File: config.mk
export PLATFORM = ihp-sg13g2
export DESIGN_NAME = pulse_measure_flat
export DESIGN_NICKNAME = d
export VERILOG_FILES = /design/src/rtl/pulse_measure_if.sv /design/src/rtl/pulse_measure.sv /design/src/flat_wrapper.sv
export SDC_FILE = /design/constraint.sdc
export NUM_CORES = 1
export LEC_CHECK = 0
export BUFFER_PORTS_ARGS = -buffer_cell sg13g2_buf_2
export CAP_MARGIN = 15
export CORE_MARGIN = 20
export CORE_UTILIZATION = 40
export CTS_CLUSTER_DIAMETER = 40
export DETAILED_ROUTE_END_ITERATION = 8
export PLACE_DENSITY = 0.62
export SLEW_MARGIN = 20
export SYNTH_ARGS = -nofsm -noshare
export SYNTH_HDL_FRONTEND = slang
export SYNTH_SLANG_ARGS = --single-unit
File: constraint.sdc
create_clock -name CLOCK_50 -period 1.51 [get_ports CLOCK_50]
set_input_delay 0 -clock CLOCK_50 [delete_from_list [all_inputs] [get_ports CLOCK_50]]
set_output_delay 0 -clock CLOCK_50 [all_outputs]
set_load 0.02 [all_outputs]
File: src/rtl/pulse_measure_if.sv
// Bundle of the pulse measurement signals: pulse input, control and results.
// The master drives stimulus and control; the slave is the measuring block.
interface pulse_measure_if #(
  parameter int CNT_W = 16
);
  logic             pulse_in;
  logic             clear;
  logic [1:0]       sel;
  logic [CNT_W-1:0] width;
  logic [CNT_W-1:0] period;
  logic             valid;
  logic             overflow;
  logic [7:0]       led;

  modport master (
    output pulse_in, clear, sel,
    input  width, period, valid, overflow, led
  );

  modport slave (
    input  pulse_in, clear, sel,
    output width, period, valid, overflow, led
  );
endinterface

File: src/rtl/pulse_measure.sv
// Measures high time and rise-to-rise period of an asynchronous pulse stream
// after synchronisation, with saturation detection and a byte-wide display mux.
module pulse_measure #(
  parameter int CNT_W       = 16,
  parameter int SYNC_STAGES = 2
) (
  input logic            CLOCK_50,
  input logic            reset_n,
  pulse_measure_if.slave bus
);

  localparam logic [CNT_W-1:0] CNT_ONE = {{(CNT_W-1){1'b0}}, 1'b1};
  localparam logic [CNT_W-1:0] CNT_MAX = {CNT_W{1'b1}};

  typedef enum logic [1:0] {
    IDLE = 2'd0,
    HIGH = 2'd1,
    LOW  = 2'd2
  } state_t;

  state_t                 state_reg, state_next;
  logic [SYNC_STAGES-1:0] sync_reg;
  logic                   prev_reg;
  logic                   sync, rise, fall;
  logic [CNT_W-1:0]       hw_reg, hw_next;
  logic [CNT_W-1:0]       per_reg, per_next;
  logic [CNT_W-1:0]       width_reg, width_next;
  logic [CNT_W-1:0]       period_reg, period_next;
  logic                   valid_reg, valid_next;
  logic                   overflow_reg, overflow_next;
  logic                   sat_hit;
  logic [7:0]             led_reg, led_next;
  logic [15:0]            width16, period16;

  assign sync = sync_reg[SYNC_STAGES-1];
  assign rise = sync & ~prev_reg;
  assign fall = ~sync & prev_reg;

  always_ff @(posedge CLOCK_50 or negedge reset_n) begin
    if (!reset_n) begin
      sync_reg <= '0;
      prev_reg <= 1'b0;
    end else begin
      sync_reg <= {sync_reg[SYNC_STAGES-2:0], bus.pulse_in};
      prev_reg <= sync;
    end
  end

  always_ff @(posedge CLOCK_50 or negedge reset_n) begin
    if (!reset_n) begin
      state_reg    <= IDLE;
      hw_reg       <= '0;
      per_reg      <= '0;
      width_reg    <= '0;
      period_reg   <= '0;
      valid_reg    <= 1'b0;
      overflow_reg <= 1'b0;
      led_reg      <= 8'h00;
    end else begin
      state_reg    <= state_next;
      hw_reg       <= hw_next;
      per_reg      <= per_next;
      width_reg    <= width_next;
      period_reg   <= period_next;
      valid_reg    <= valid_next;
      overflow_reg <= overflow_next;
      led_reg      <= led_next;
    end
  end

  always_comb begin
    state_next    = state_reg;
    hw_next       = hw_reg;
    per_next      = per_reg;
    width_next    = width_reg;
    period_next   = period_reg;
    valid_next    = 1'b0;
    overflow_next = overflow_reg;
    sat_hit       = 1'b0;

    case (state_reg)
      IDLE: begin
        if (rise) begin
          hw_next    = CNT_ONE;
          per_next   = CNT_ONE;
          state_next = HIGH;
        end
      end
      HIGH: begin
        // hw_cnt never exceeds per_cnt, but both are tested while high
        if (sync) begin
          if ((per_reg == CNT_MAX) || (hw_reg == CNT_MAX)) begin
            sat_hit = 1'b1;
          end else begin
            hw_next  = hw_reg + CNT_ONE;
            per_next = per_reg + CNT_ONE;
          end
        end else if (fall) begin
          if (per_reg == CNT_MAX) begin
            sat_hit = 1'b1;
          end else begin
            per_next   = per_reg + CNT_ONE;
            state_next = LOW;
          end
        end
      end
      LOW: begin
        if (rise) begin
          width_next  = hw_reg;
          period_next = per_reg;
          valid_next  = 1'b1;
          hw_next     = CNT_ONE;
          per_next    = CNT_ONE;
          state_next  = HIGH;
        end else if (per_reg == CNT_MAX) begin
          sat_hit = 1'b1;
        end else begin
          per_next = per_reg + CNT_ONE;
        end
      end
      default: state_next = IDLE;
    endcase

    // A saturated measurement is abandoned; results keep their last values
    if (sat_hit) begin
      overflow_next = 1'b1;
      state_next    = IDLE;
    end

    if (bus.clear) begin
      state_next    = IDLE;
      hw_next       = '0;
      per_next      = '0;
      width_next    = '0;
      period_next   = '0;
      valid_next    = 1'b0;
      overflow_next = 1'b0;
    end
  end

  // Display view is always 16 bits; bits above CNT_W read as zero
  generate
    for (genvar gi = 0; gi < 16; gi++) begin : g_disp
      if (gi < CNT_W) begin : g_bit
        assign width16[gi]  = width_reg[gi];
        assign period16[gi] = period_reg[gi];
      end else begin : g_pad
        assign width16[gi]  = 1'b0;
        assign period16[gi] = 1'b0;
      end
    end
  endgenerate

  always_comb begin
    led_next = 8'h00;
    case (bus.sel)
      2'b00:   led_next = width16[7:0];
      2'b01:   led_next = width16[15:8];
      2'b10:   led_next = period16[7:0];
      default: led_next = period16[15:8];
    endcase
  end

  assign bus.width    = width_reg;
  assign bus.period   = period_reg;
  assign bus.valid    = valid_reg;
  assign bus.overflow = overflow_reg;
  assign bus.led      = led_reg;

endmodule

File: src/flat_wrapper.sv
// flat-port wrapper written by rule: the top's interface ports become plain ports
module pulse_measure_flat 
#(
  parameter int CNT_W       = 16,
  parameter int SYNC_STAGES = 2
)
  (CLOCK_50, reset_n, bus_pulse_in, bus_clear, bus_sel, bus_width, bus_period, bus_valid, bus_overflow, bus_led);
  pulse_measure_if #(.CNT_W(CNT_W)) bus_i ();
  input logic CLOCK_50;
  input logic reset_n;
  input wire logic [$bits(bus_i.pulse_in)-1:0] bus_pulse_in;
  input wire logic [$bits(bus_i.clear)-1:0] bus_clear;
  input wire logic [$bits(bus_i.sel)-1:0] bus_sel;
  output wire logic [$bits(bus_i.width)-1:0] bus_width;
  output wire logic [$bits(bus_i.period)-1:0] bus_period;
  output wire logic [$bits(bus_i.valid)-1:0] bus_valid;
  output wire logic [$bits(bus_i.overflow)-1:0] bus_overflow;
  output wire logic [$bits(bus_i.led)-1:0] bus_led;
  assign bus_i.pulse_in = bus_pulse_in;
  assign bus_i.clear = bus_clear;
  assign bus_i.sel = bus_sel;
  assign bus_width = bus_i.width;
  assign bus_period = bus_i.period;
  assign bus_valid = bus_i.valid;
  assign bus_overflow = bus_i.overflow;
  assign bus_led = bus_i.led;
  pulse_measure #(.CNT_W(CNT_W), .SYNC_STAGES(SYNC_STAGES)) u_core (.CLOCK_50(CLOCK_50), .reset_n(reset_n), .bus(bus_i));
endmodule
# == After elaboration in Yosys (flattened, before gate mapping) ==
# Index checks and enable logic that the tools add are counted.
# op_classes
n_addsub,2
n_mul,0
div,0
n_lt_le_gt_ge,0
eq_ne,16
shifts,0
mux,37
bitwise,4
reduce_logical,13
# op_table
cell,n
$mux W16,16
$pmux W16 S3,1
$add A16 B1 Y16 const B,2
$eq A16 B16 Y1 const B,2
$pmux W16 S2,1
$pmux W8 S3,1
$mux W2,6
$reduce_and A4 Y1,3
$mux W1,10
$ne A4 B2 Y1 const B,2
$ne A4 B4 Y1 const B,2
$ne A3 B2 Y1 const B,2
$reduce_bool A2 Y1,3
$eq A2 B1 Y1 const B,2
$eq A2 B2 Y1 const B,2
$logic_not A2 Y1,2
$ne A4 B1 Y1 const B,1
$ne A4 B3 Y1 const B,1
$pmux W2 S2,1
$reduce_bool A4 Y1,1
$ne A3 B1 Y1 const B,1
$ne A3 B3 Y1 const B,1
$reduce_bool A3 Y1,1
$and A1 B1 Y1,2
5 further kinds,6
# word_totals
regBits,79
latchBits,0
ramBits,0
mem_bits_ro,0
in_bits,6
output_inout_bits,42
n_memories,0

# == Logic depth before layout (Yosys ltp) ==
# Gate-level depths: netlist of the first run.
# logic_depth
ltp_word,7
mapped_depth,10

# == Least setup slack after synthesis of the first run ==
# OpenSTA, ideal clock, no wires.
# synth_timing
path_kind,register to register
start,register u_core.per_reg[0]
end,register u_core.hw_reg[0]
setup_time_ps,122
t_arrival_ps,1290
slack_ps,98
stages_incl_launch_ff,9
n_path_buf,3
synth_period_minus_slack_ps,1412
path_cell_list,dfrbpq_1 nand4_1 buf_4 nor4_2 a21o_2 a21o_1 buf_2 buf_8 mux2_1
# synth_via
elab_chain_len,4
# synth_rtl
item,line_no,text
"start, declared",pulse_measure.sv:26,"logic [CNT_W-1:0] per_reg, per_next;"
"start signal, assigned",pulse_measure.sv:62,per_reg <= per_next;
$eq A16 B16 Y1,pulse_measure.sv:92,if ((per_reg == CNT_MAX) || (hw_reg == CNT_MAX)) begin
$logic_or A1 B1 Y1,pulse_measure.sv:92,
$ne A3 B3 Y1 (no line),--,
$reduce_and A4 Y1 (no line),--,
"end signal, assigned",pulse_measure.sv:61,hw_reg <= hw_next;
"end, declared",pulse_measure.sv:25,"logic [CNT_W-1:0] hw_reg, hw_next;"
# No other way between the ends.
# A chain may end at the register's enable or synchronous reset.

# == Worst setup path after layout of the first run ==
# layout_timing
start,register u_core.per_reg[3]
end,register u_core.per_reg[0]
# layout_via
elab_chain_len,6
# layout_rtl
item,line_no
$eq A16 B16 Y1 (*),"pulse_measure.sv:92, pulse_measure.sv:99, pulse_measure.sv:115"
$mux W16 (3 in a row),--
$pmux W16 S3,--
$mux W16,--
# Every way passes the cells marked *; elsewhere a longest branch is shown, timed or not. The select of a mux whose other input is x is not followed.

==> results.md, run 1 <==
- Commonest non-fill, non-tap cell in the layout: nand2_1
- Largest net degree at the start of global routing: 17
- Synthesized area per cell: 16.3 um^2
- Clock transition at path regs: 40 ps
- R2r setup slk: 130 ps
- Most frequent cells in the layout: nand2_1, dfrbpq_1, buf_1, o21ai_1, buf_2
- # DRC: 0
- Ant diodes: 0
- Vias per Instance: 6.15
- Row count: 35
- Max Slew Vio Count: 0
- Cell Pwr Density: 506 mW/mm^2
- CTS tree: built
- Root Buffer: buf_4
- Cell count after synthesis: 462
- Post-synth top area cell: dfrbpq_1
- Initial core utilization: 41.6%
- Mapped Area: 0.00754 mm^2
- Max clock buf depth: 2
- Synth top area share: 51.4%
- Crit start category: flip-flop
- Slowest cell on the critical path: dfrbpq_1
- Fmax: 726 MHz
- Dpl hpwl: 12.0 mm
- I/O Buffers: 47
- Multi-input gate area: 0.00320 mm^2
- Die area: 0.0314 mm^2
- R2R Path End: u_core.per_reg[0]
- Final setup viols: 0
- Slew @ Worst Pin: 232 ps
- Final RePlAce weighted congestion: 0.482
- Die W: 177 um
- Area contributors post-synth: dfrbpq_1, nand2_1, o21ai_1
- DR pass1 iterations: 4
- Post-DP Area: 0.00821 mm^2
- Sink Count: 79
- Final min period: 1380 ps
- Area growth, synth to finish: 15.6%
- Initial antenna violation count: 0
- Outcome: complete, but fails checks
- Wirelength, routed: 15.3 mm
- Yosys warns: 1
- Reg2reg start: u_core.per_reg[3]
- Max incr delay on CP: 210 ps
- Critical path required time: 1710 ps
- Core area: 0.0181 mm^2
- Total negative slack: 0 ps
- Utilization after layout: 48.1%
- Cell Chain, Critical Path: nand4_1 > buf_1 > nor4_2 > nand4_1 > buf_2 > buf_1 > a22oi_1 > nor2_1 > o21ai_1
- RSZ-0062 raised after global routing: false
- Detailed-route via count: 3575
- Vias in the first global route: 3718
- Maximum vdd ir drop: 0.0122 V
- Sequential share of the synthesized area: 51.4%
- Slew HR: 90.7%
- Iter 0 DRT Violations: 170
- Pwr Total: 4410 uW
- Hold Vio Cnt, Final: 0
- Cells on worst reg2reg path: 9
- Post-DRT Antenna Nets: 0
- Hold crit path type: in -> async
- Seq. cell area: 0.00387 mm^2
- Arrival @ worst endpoint: 1580 ps
- Post-Syn Nets: 468
- Die Height: 177 um
- Post-synthesis register bit count: 79
- # Taps: 0
- Max_cap viols: 0
- Crit end category: flip-flop
- Num CTS Buffers: 17
- Nets: 588
- Period utilisation layout: 91.2%
- First-pass GRT wire length: 24.1 mm
- Total GRT Usage: 6.72%
- Leakage power: 0.622 uW
- CTS H-tree depth: 4
- Max-fanout violation count: 1
- Critical path class: reg -> reg
- Failing checks: fanout limit
- Skew-Pair Late Insertion Delay: 330 ps
- Post-synth cell types: 32
- Top FF cell, synth: dfrbpq_1
- Max Fanout on Critical Path: 6
- GRT overflow: 0
- Routed wire length per instance: 26.3 um
- I/O pin count: 48
- Layout fillers: 1090
- Fin Clk Skew: 4.97 ps
- Share of layout cells above drive strength 1: 14.8%
- Fin area: 0.00871 mm^2
==> logic make-up (layout without fill, tap and decap cells) <==
family / Yosys count / after routing / share of synthesized area (%)
muxes: 9 / 9 / 4.29
and+or+nand+nor: 192 / 192 / 21.9
buffers and inverters: 53 / 172 / 6.24
AOI/OAI and AO/OA: 129 / 129 / 16.2
DFF: 79 / 79 / 51.4
==> stage by stage <==
| stage | hold WS [ps] | instances | setup slack [ps] |
|---|---|---|---|
| 3_3_place_gp | 91.5 | 555 | 76.7 |
| 5_1_grt | 29.3 | 581 | 1.35 |
| 6_report | 40.5 | 581 | 133 |
| 2_1_floorplan | 32.2 | 462 | 98.0 |
| 3_5_place_dp | 92.0 | 555 | 49.1 |
| 4_1_cts | 26.8 | 577 | 37.1 |
==> area by class of cell <==
type	count	share of cell area, %
inverter	16	1.00
clock buffer	17	4.50
multi-input combinational	330	36.7
sequential	79	44.4
clock inverter	1	0.0625
timing repair buffer	138	13.3
==> cells in the mapped netlist, types with 2 or more instances <==
| cell | number |
|---|---|
| nand2b_1 | 9 |
| nor2b_1 | 12 |
| nand3_1 | 11 |
| a21o_1 | 7 |
| a21oi_2 | 2 |
| or2_1 | 6 |
| nand3b_1 | 5 |
| a22oi_1 | 4 |
| buf_8 | 2 |
| buf_2 | 12 |
| nor3_1 | 12 |
| o21ai_1 | 62 |
| mux4_1 | 8 |
| nand2_1 | 81 |
| inv_1 | 16 |
| a21oi_1 | 53 |
| buf_4 | 3 |
| nor4_2 | 4 |
| buf_1 | 19 |
| nand4_1 | 10 |
| and2_1 | 5 |
| nor2_1 | 31 |
| dfrbpq_1 | 79 |
==> critical path, delay by kind of cell, from the launching register on <==
kind                   cells  cell delay (ps)
buffers and inverters      3              360
and+or+nand+nor            4              500
AOI/OAI and AO/OA          2              170
DFF                        1              210
==> metal layers <==
| layer | wire length (um) | track usage, % | up-vias |
|---|---|---|---|
| Metal1 | - | - | 1900 |
| Metal4 | 389 | 0 | 0 |
| Metal3 | 7240 | 11.2 | 74 |
| Metal5 | 0 | 0 | - |
| Metal2 | 7650 | 16.2 | 1601 |
==> report_power, final <==
group | switching, uW | internal (uW)
Clock | 546 | 799
Sequential | 6.54 | 2840
Combinational | 131 | 84.2
Total | 684 | 3730
==> worst max-delay path by stage <==
| stage | from | endpoint | slack [ps] | cells past startpoint |
|---|---|---|---|---|
| CTS | u_core.per_reg[3] | u_core.per_reg[11] | 40 | 7 |
| detailed placement | u_core.per_reg[3] | u_core.per_reg[11] | 50 | 7 |
| global placement | u_core.per_reg[6] | u_core.per_reg[2] | 80 | 7 |
| finish | u_core.per_reg[3] | u_core.per_reg[0] | 130 | 9 |
| floorplan | u_core.per_reg[0] | u_core.hw_reg[0] | 100 | 8 |
| global route | u_core.per_reg[11] | u_core.per_reg[11] | 1 | 7 |
==> timing repair <==
item	CTS	global route
setup endpoints to repair	0	22
setup buffers	0	4
hold buffers	4	0
hold endpoints to repair	14	0
resized for setup	0	3
Note: power is estimated with default switching activity, not from simulation.
==> run 2: changes to the inputs <==
--- a/config.mk
+++ b/config.mk
@@ -11,7 +11,7 @@
 export CORE_UTILIZATION = 40
 export CTS_CLUSTER_DIAMETER = 40
 export DETAILED_ROUTE_END_ITERATION = 8
-export PLACE_DENSITY = 0.62
+export PLACE_DENSITY = 0.69
 export SLEW_MARGIN = 20
 export SYNTH_ARGS = -nofsm -noshare
 export SYNTH_HDL_FRONTEND = slang
==> run 2 against run 1 <==
  * The run still ends with fanout limit unresolved
  * First-iteration DRC count down 12%
  * Largest power group unchanged
  * Largest cell class unchanged
  * Die area unchanged
  * Sequential power about the same
  * Fmax down 3.6%
  * Register-to-register slack worse by 50 ps
  * Critical endpoint unchanged
==> results.md, run 2 (synthesized netlist as in run 1, its figures left out) <==
- Outcome: complete, but fails checks (unchanged)
- Failing checks: fanout limit (unchanged)
- Fmax: 700 MHz (was 726 MHz)
- Crit path from: u_core.per_reg[1] (was u_core.per_reg[3])
- Final RePlAce weighted congestion: 0.498 (was 0.482)
- First-pass GRT wire length: 24.2 mm (was 24.1 mm)
- Maximum vdd ir drop: 0.00916 V (was 0.0122 V)
- Share of layout cells above drive strength 1: 15.3% (was 14.8%)
- Commonest non-fill, non-tap cell in the layout: nand2_1 (unchanged)
- Root Buffer: buf_4 (unchanged)
- Crit start category: flip-flop (unchanged)
- Place WS: 28.0 ps (was 49.1 ps)
- Fin area: 0.00875 mm^2 (was 0.00871 mm^2)
- Routed wire length per instance: 26.3 um (about the same)
- Max-fanout violation count: 1 (unchanged)
- Die area: 0.0314 mm^2 (unchanged)
- Total GRT Usage: 6.81% (was 6.72%)
- GRT overflow: 0 (unchanged)
- Reg2reg start: u_core.per_reg[1] (was u_core.per_reg[3])
- Initial antenna violation count: 0 (unchanged)
- Hold Worst Slack: 76.7 ps (was 40.5 ps)
- # DRC: 0 (unchanged)
- Sink Count: 79 (unchanged)
- Row count: 35 (unchanged)
- Largest net degree at the start of global routing: 17 (unchanged)
- CTS H-tree depth: 4 (unchanged)
- Period utilisation layout: 94.6% (was 91.2%)
- Pwr Total: 4410 uW (about the same)
- Arrival @ worst endpoint: 1640 ps (was 1580 ps)
- Hold Vio Cnt, Final: 0 (unchanged)
- # Taps: 0 (unchanged)
- Total negative slack: 0 ps (unchanged)
- Initial core utilization: 41.6% (unchanged)
- Critical path required time: 1720 ps (was 1710 ps)
- Post-DRT Antenna Nets: 0 (unchanged)
- Num CTS Buffers: 17 (unchanged)
- Hold crit path type: in -> async (unchanged)
- Max_cap viols: 0 (unchanged)
- Die W: 177 um (unchanged)
- Max Slew Vio Count: 0 (unchanged)
- I/O Buffers: 47 (unchanged)
- Max clock buf depth: 2 (unchanged)
- CTS tree: built (unchanged)
- R2r setup slk: 80 ps (was 130 ps)
- I/O pin count: 48 (unchanged)
- R2R Path End: u_core.per_reg[0] (unchanged)
- Slew @ Worst Pin: 275 ps (was 232 ps)
- Cell Pwr Density: 504 mW/mm^2 (was 506 mW/mm^2)
- Final min period: 1430 ps (was 1380 ps)
- Post-DP Area: 0.00825 mm^2 (was 0.00821 mm^2)
- Cells on worst reg2reg path: 9 (unchanged)
- PnR worst setup slack: 80.8 ps (was 133 ps)
- Skew-Pair Late Insertion Delay: 340 ps (was 330 ps)
- Layout fillers: 1052 (was 1090)
- Nets: 587 (was 588)
- Ant diodes: 0 (unchanged)
- Core area: 0.0181 mm^2 (unchanged)
- Die Height: 177 um (unchanged)
- Max Fanout on Critical Path: 6 (unchanged)
- Area growth, synth to finish: 16.1% (was 15.6%)
- Wirelength, routed: 15.2 mm (was 15.3 mm)
- Most frequent cells in the layout: nand2_1, dfrbpq_1, buf_1, o21ai_1, buf_2 (unchanged)
- Critical path class: reg -> reg (unchanged)
- Vias per Instance: 6.24 (was 6.15)
- DR pass1 iterations: 4 (unchanged)
- Detailed-route via count: 3617 (was 3575)
- Final setup viols: 0 (unchanged)
- Clock transition at path regs: 30 ps (was 40 ps)
- Vias in the first global route: 3645 (was 3718)
- Leakage power: 0.628 uW (was 0.622 uW)
- Fin Clk Skew: 13.9 ps (was 4.97 ps)
- Slew HR: 89.0% (was 90.7%)
- Dpl hpwl: 11.9 mm (was 12.0 mm)
- Crit end category: flip-flop (unchanged)
- Iter 0 DRT Violations: 150 (was 170)
[run 2: cell count changes in the layout (fill, tap and decap cells not counted), sizes merged]
cell / previous run / this run
buf: 151 / 149
dlygate4sd3: 4 / 5
[run 2: how the worst max path moves through the flow]
stage               slack, ps  cells past startpoint           endpoint
finish                     80                      9  u_core.per_reg[0]
global route              -20                      8  u_core.per_reg[6]
CTS                        10                      7   u_core.hw_reg[3]
detailed placement         30                      7   u_core.hw_reg[3]
global placement           70                      7   u_core.hw_reg[9]
floorplan                 100                      8   u_core.hw_reg[0]
[run 2: timing repair]
action                                  in CTS  in global routing
hold endpoints to repair                    12                  0
setup buffers                                0                  2
gates resized for setup                      0                  5
endpoints found under the setup margin       0                 22
hold buffers                                 5                  0
[run 2: worst max-delay path: stages, from the launching register on]
cell,delay [ps]
dfrbpq_1,190
nand4_1,180
buf_1,170
nor4_2,180
nand4_1,140
buf_2,130
buf_1,80
a22oi_1,100
nor2_1,50
o21ai_1,80
[run 2: metrics by stage]
| step | utilization, % | instances |
|---|---|---|
| after floorplan | - | 462 |
| after global placement | 45.6 | 555 |
| after detailed placement | 45.6 | 555 |
| after CTS | 48.2 | 578 |
| after global routing | 48.4 | 580 |
| final | 48.4 | 580 |
[run 2: area by class of cell]
type / instances / area [um^2] / share of cell area [%]
Clock buffer: 17 / 392 / 4.48
Clock inverter: 1 / 5.44 / 0.0622
Inverter: 16 / 87.1 / 0.995
Multi-Input combinational cell: 330 / 3200 / 36.6
Timing Repair Buffer: 137 / 1200 / 13.7
Sequential cell: 79 / 3870 / 44.2
[run 2: per-layer routing]
metal / up-vias / wire, um / part of all wire, % / GRT usage, %
Metal1: 1893 / - / - / -
Metal3: 66 / 7120 / 47 / 11.0
Metal4: 2 / 406 / 2.7 / 0
Metal2: 1656 / 7670 / 50 / 16.9
Metal5: - / 23 / 0.15 / 0
[run 2: power by group]
group | total, uW | switching, uW | internal (uW)
clock | 1340 | 540 | 800
combinational | 217 | 129 | 88.3
sequential | 2850 | 7.54 | 2840
==> run 3: changes to the inputs <==
--- a/config.mk
+++ b/config.mk
@@ -11,6 +11,7 @@
 export CORE_UTILIZATION = 40
 export CTS_CLUSTER_DIAMETER = 40
 export DETAILED_ROUTE_END_ITERATION = 8
+export MAX_ROUTING_LAYER = Metal4
 export PLACE_DENSITY = 0.69
 export SLEW_MARGIN = 20
 export SYNTH_ARGS = -nofsm -noshare
==> run 3 against run 2 <==
  * The flow still finishes with violations (fanout limit)
  * Clock skew is 0.54 ps lower
  * Sequential power hardly changed
  * Wire length is 0.30% higher
  * Worst hold slack worse by 5.9 ps
  * Critical path depth stayed put
  * Power hardly changed
  * Via count is 1.1% higher
  * Combinational power hardly changed
  * Sequential cell count stayed put
  * Clock power hardly changed
  * Die area stayed put
  * Critical endpoint unchanged
  * Highest routed layer is now Metal4
==> results.md, run 3 (synthesized netlist as in run 1, its figures left out) <==
- Cell Pwr Density: 504 mW/mm^2 (about the same)
- Cells on worst reg2reg path: 9 (unchanged)
- Post-DRT Antenna Nets: 0 (unchanged)
- Vias in the first global route: 3674 (was 3645)
- Worst Path Buf+Inv: 3 (unchanged)
- Utilization after layout: 48.4% (unchanged)
- # DRC: 0 (unchanged)
- Num CTS Buffers: 17 (unchanged)
- Wirelength, routed: 15.3 mm (was 15.2 mm)
- Die W: 177 um (unchanged)
- Clock transition at path regs: 30 ps (about the same)
- # Taps: 0 (unchanged)
- Leakage power: 0.628 uW (unchanged)
- Max_cap viols: 0 (unchanged)
- Initial core utilization: 41.6% (unchanged)
- Placed cells: 555 (unchanged)
- Area growth, synth to finish: 16.1% (unchanged)
- Most frequent cells in the layout: nand2_1, dfrbpq_1, buf_1, o21ai_1, buf_2 (unchanged)
- I/O Buffers: 47 (unchanged)
- Final RePlAce weighted congestion: 0.613 (was 0.498)
- Fin Clk Skew: 13.4 ps (was 13.9 ps)
- Die Height: 177 um (unchanged)
- Max Fanout on Critical Path: 6 (unchanged)
- Reg2reg start: u_core.per_reg[1] (unchanged)
- DR pass1 iterations: 4 (unchanged)
- Largest net degree at the start of global routing: 17 (unchanged)
- Failing checks: fanout limit (unchanged)
- Max clock buf depth: 2 (unchanged)
- Crit path from: u_core.per_reg[1] (unchanged)
- Outcome: complete, but fails checks (unchanged)
- Slowest cell on the critical path: nor4_2 (was dfrbpq_1)
- Vias per Instance: 6.30 (was 6.24)
- R2r setup slk: 70 ps (was 80 ps)
- Hold crit path type: in -> async (unchanged)
- Nets: 587 (unchanged)
- Arrival @ worst endpoint: 1650 ps (was 1640 ps)
- R2R Path End: u_core.per_reg[0] (unchanged)
- Place WS: 28.0 ps (unchanged)
- Core area: 0.0181 mm^2 (unchanged)
- Metal4 usage: 0% (unchanged)
- Dpl hpwl: 11.9 mm (unchanged)
- Worst path depth: 9 (unchanged)
- Metal2 Usage GRT: 17.2% (was 16.9%)
- Metal3 WL: 7.17 mm (was 7.12 mm)
- Multi-input gate area: 0.00320 mm^2 (unchanged)
- Critical path required time: 1720 ps (about the same)
- CP endpoint: u_core.per_reg[0] (unchanged)
- Layout fillers: 1052 (unchanged)
- GRT overflow: 0 (unchanged)
- Root Buffer: buf_4 (unchanged)
- Iter 0 DRT Violations: 167 (was 150)
- WL Metal2: 7.78 mm (was 7.67 mm)
- Routed wire length per instance: 26.3 um (about the same)
- Slew HR: 88.8% (was 89.0%)
- Metal3 GRT Util: 10.9% (was 11.0%)
- Final setup viols: 0 (unchanged)
- Share of layout cells above drive strength 1: 15.3% (unchanged)
- Seq. cell area: 0.00387 mm^2 (unchanged)
- First-pass GRT wire length: 24.3 mm (was 24.2 mm)
- Crit end category: flip-flop (unchanged)
- PnR worst setup slack: 67.2 ps (was 80.8 ps)
- Top delay family on crit path: simple AND/OR/NAND/NOR gates (unchanged)
- Skew-Pair Late Insertion Delay: 340 ps (about the same)
- Slew @ Worst Pin: 282 ps (was 275 ps)
- Crit start category: flip-flop (unchanged)
- Period utilisation layout: 95.5% (was 94.6%)
- Initial antenna violation count: 0 (unchanged)
- Total GRT Usage: 9.49% (was 6.81%)
- Final cell count without fillers: 580 (unchanged)
- Max Slew Vio Count: 0 (unchanged)
- Detailed-route via count: 3656 (was 3617)
- CTS tree: built (unchanged)
- Row count: 35 (unchanged)
- Ant diodes: 0 (unchanged)
- Maximum vdd ir drop: 0.00907 V (was 0.00916 V)
- Die area: 0.0314 mm^2 (unchanged)
- Final min period: 1440 ps (was 1430 ps)
- Cell Chain, Critical Path: nand4_1 > buf_1 > nor4_2 > nand4_1 > buf_2 > buf_1 > a22oi_1 > nor2_1 > o21ai_1 (unchanged)
- Max incr delay on CP: 200 ps (was 190 ps)
- CTS H-tree depth: 4 (unchanged)
- Max-fanout violation count: 1 (unchanged)
- Total negative slack: 0 ps (unchanged)
- Busiest grt layer: Metal2 (unchanged)
- Hold Vio Cnt, Final: 0 (unchanged)
- Commonest non-fill, non-tap cell in the layout: nand2_1 (unchanged)
- Hold Worst Slack: 70.8 ps (was 76.7 ps)
- Critical path class: reg -> reg (unchanged)
- Total length of routed Metal4 wires: 328 um (was 406 um)
- Sink Count: 79 (unchanged)
- Fmax: 693 MHz (was 700 MHz)
- I/O pin count: 48 (unchanged)
==> run 3: metrics by stage <==
stage	power, uW	area, um^2
floorplan	3030	7540
global placement	3080	8250
detailed placement	3090	8250
CTS	4430	8730
global route	4530	8750
finish	4410	8750
==> run 3: timing repair <==
action | in CTS | in global routing
resized for setup | 0 | 5
hold endpoints to repair | 12 | 0
endpoints found under the setup margin | 0 | 22
setup buffers | 0 | 2
hold buffers | 5 | 0
==> run 3: worst min-delay path by stage <==
stage,startpoint,end,slack [ps],depth (start not counted)
2_1_floorplan,bus_pulse_in,u_core.sync_reg[0],30,0
3_3_place_gp,bus_pulse_in,u_core.sync_reg[0],100,1
3_5_place_dp,bus_pulse_in,u_core.sync_reg[0],100,1
4_1_cts,reset_n,u_core.hw_reg[15],90,2
5_1_grt,reset_n,u_core.bus.period[12],80,2
6_report,reset_n,u_core.per_reg[2],70,2
==> run 3: power breakdown <==
| part | switching, uW | internal (uW) |
|---|---|---|
| Combinational | 129 | 88.3 |
| Sequential | 7.65 | 2840 |
| Clock | 542 | 800 |
| Total | 679 | 3730 |
==> run 3: layout make-up <==
class / count / area share [%]
multi-input combinational: 330 / 36.6
inverter: 16 / 0.995
sequential: 79 / 44.2
timing repair buffer: 137 / 13.7
clock inverter: 1 / 0.0622
clock buffer: 17 / 4.48
==> run 3: per-layer routing <==
metal / vias up / part of all wire (%)
Metal5: - / 0
Metal4: 0 / 2.1
Metal3: 59 / 47
Metal2: 1705 / 51
Metal1: 1892 / -
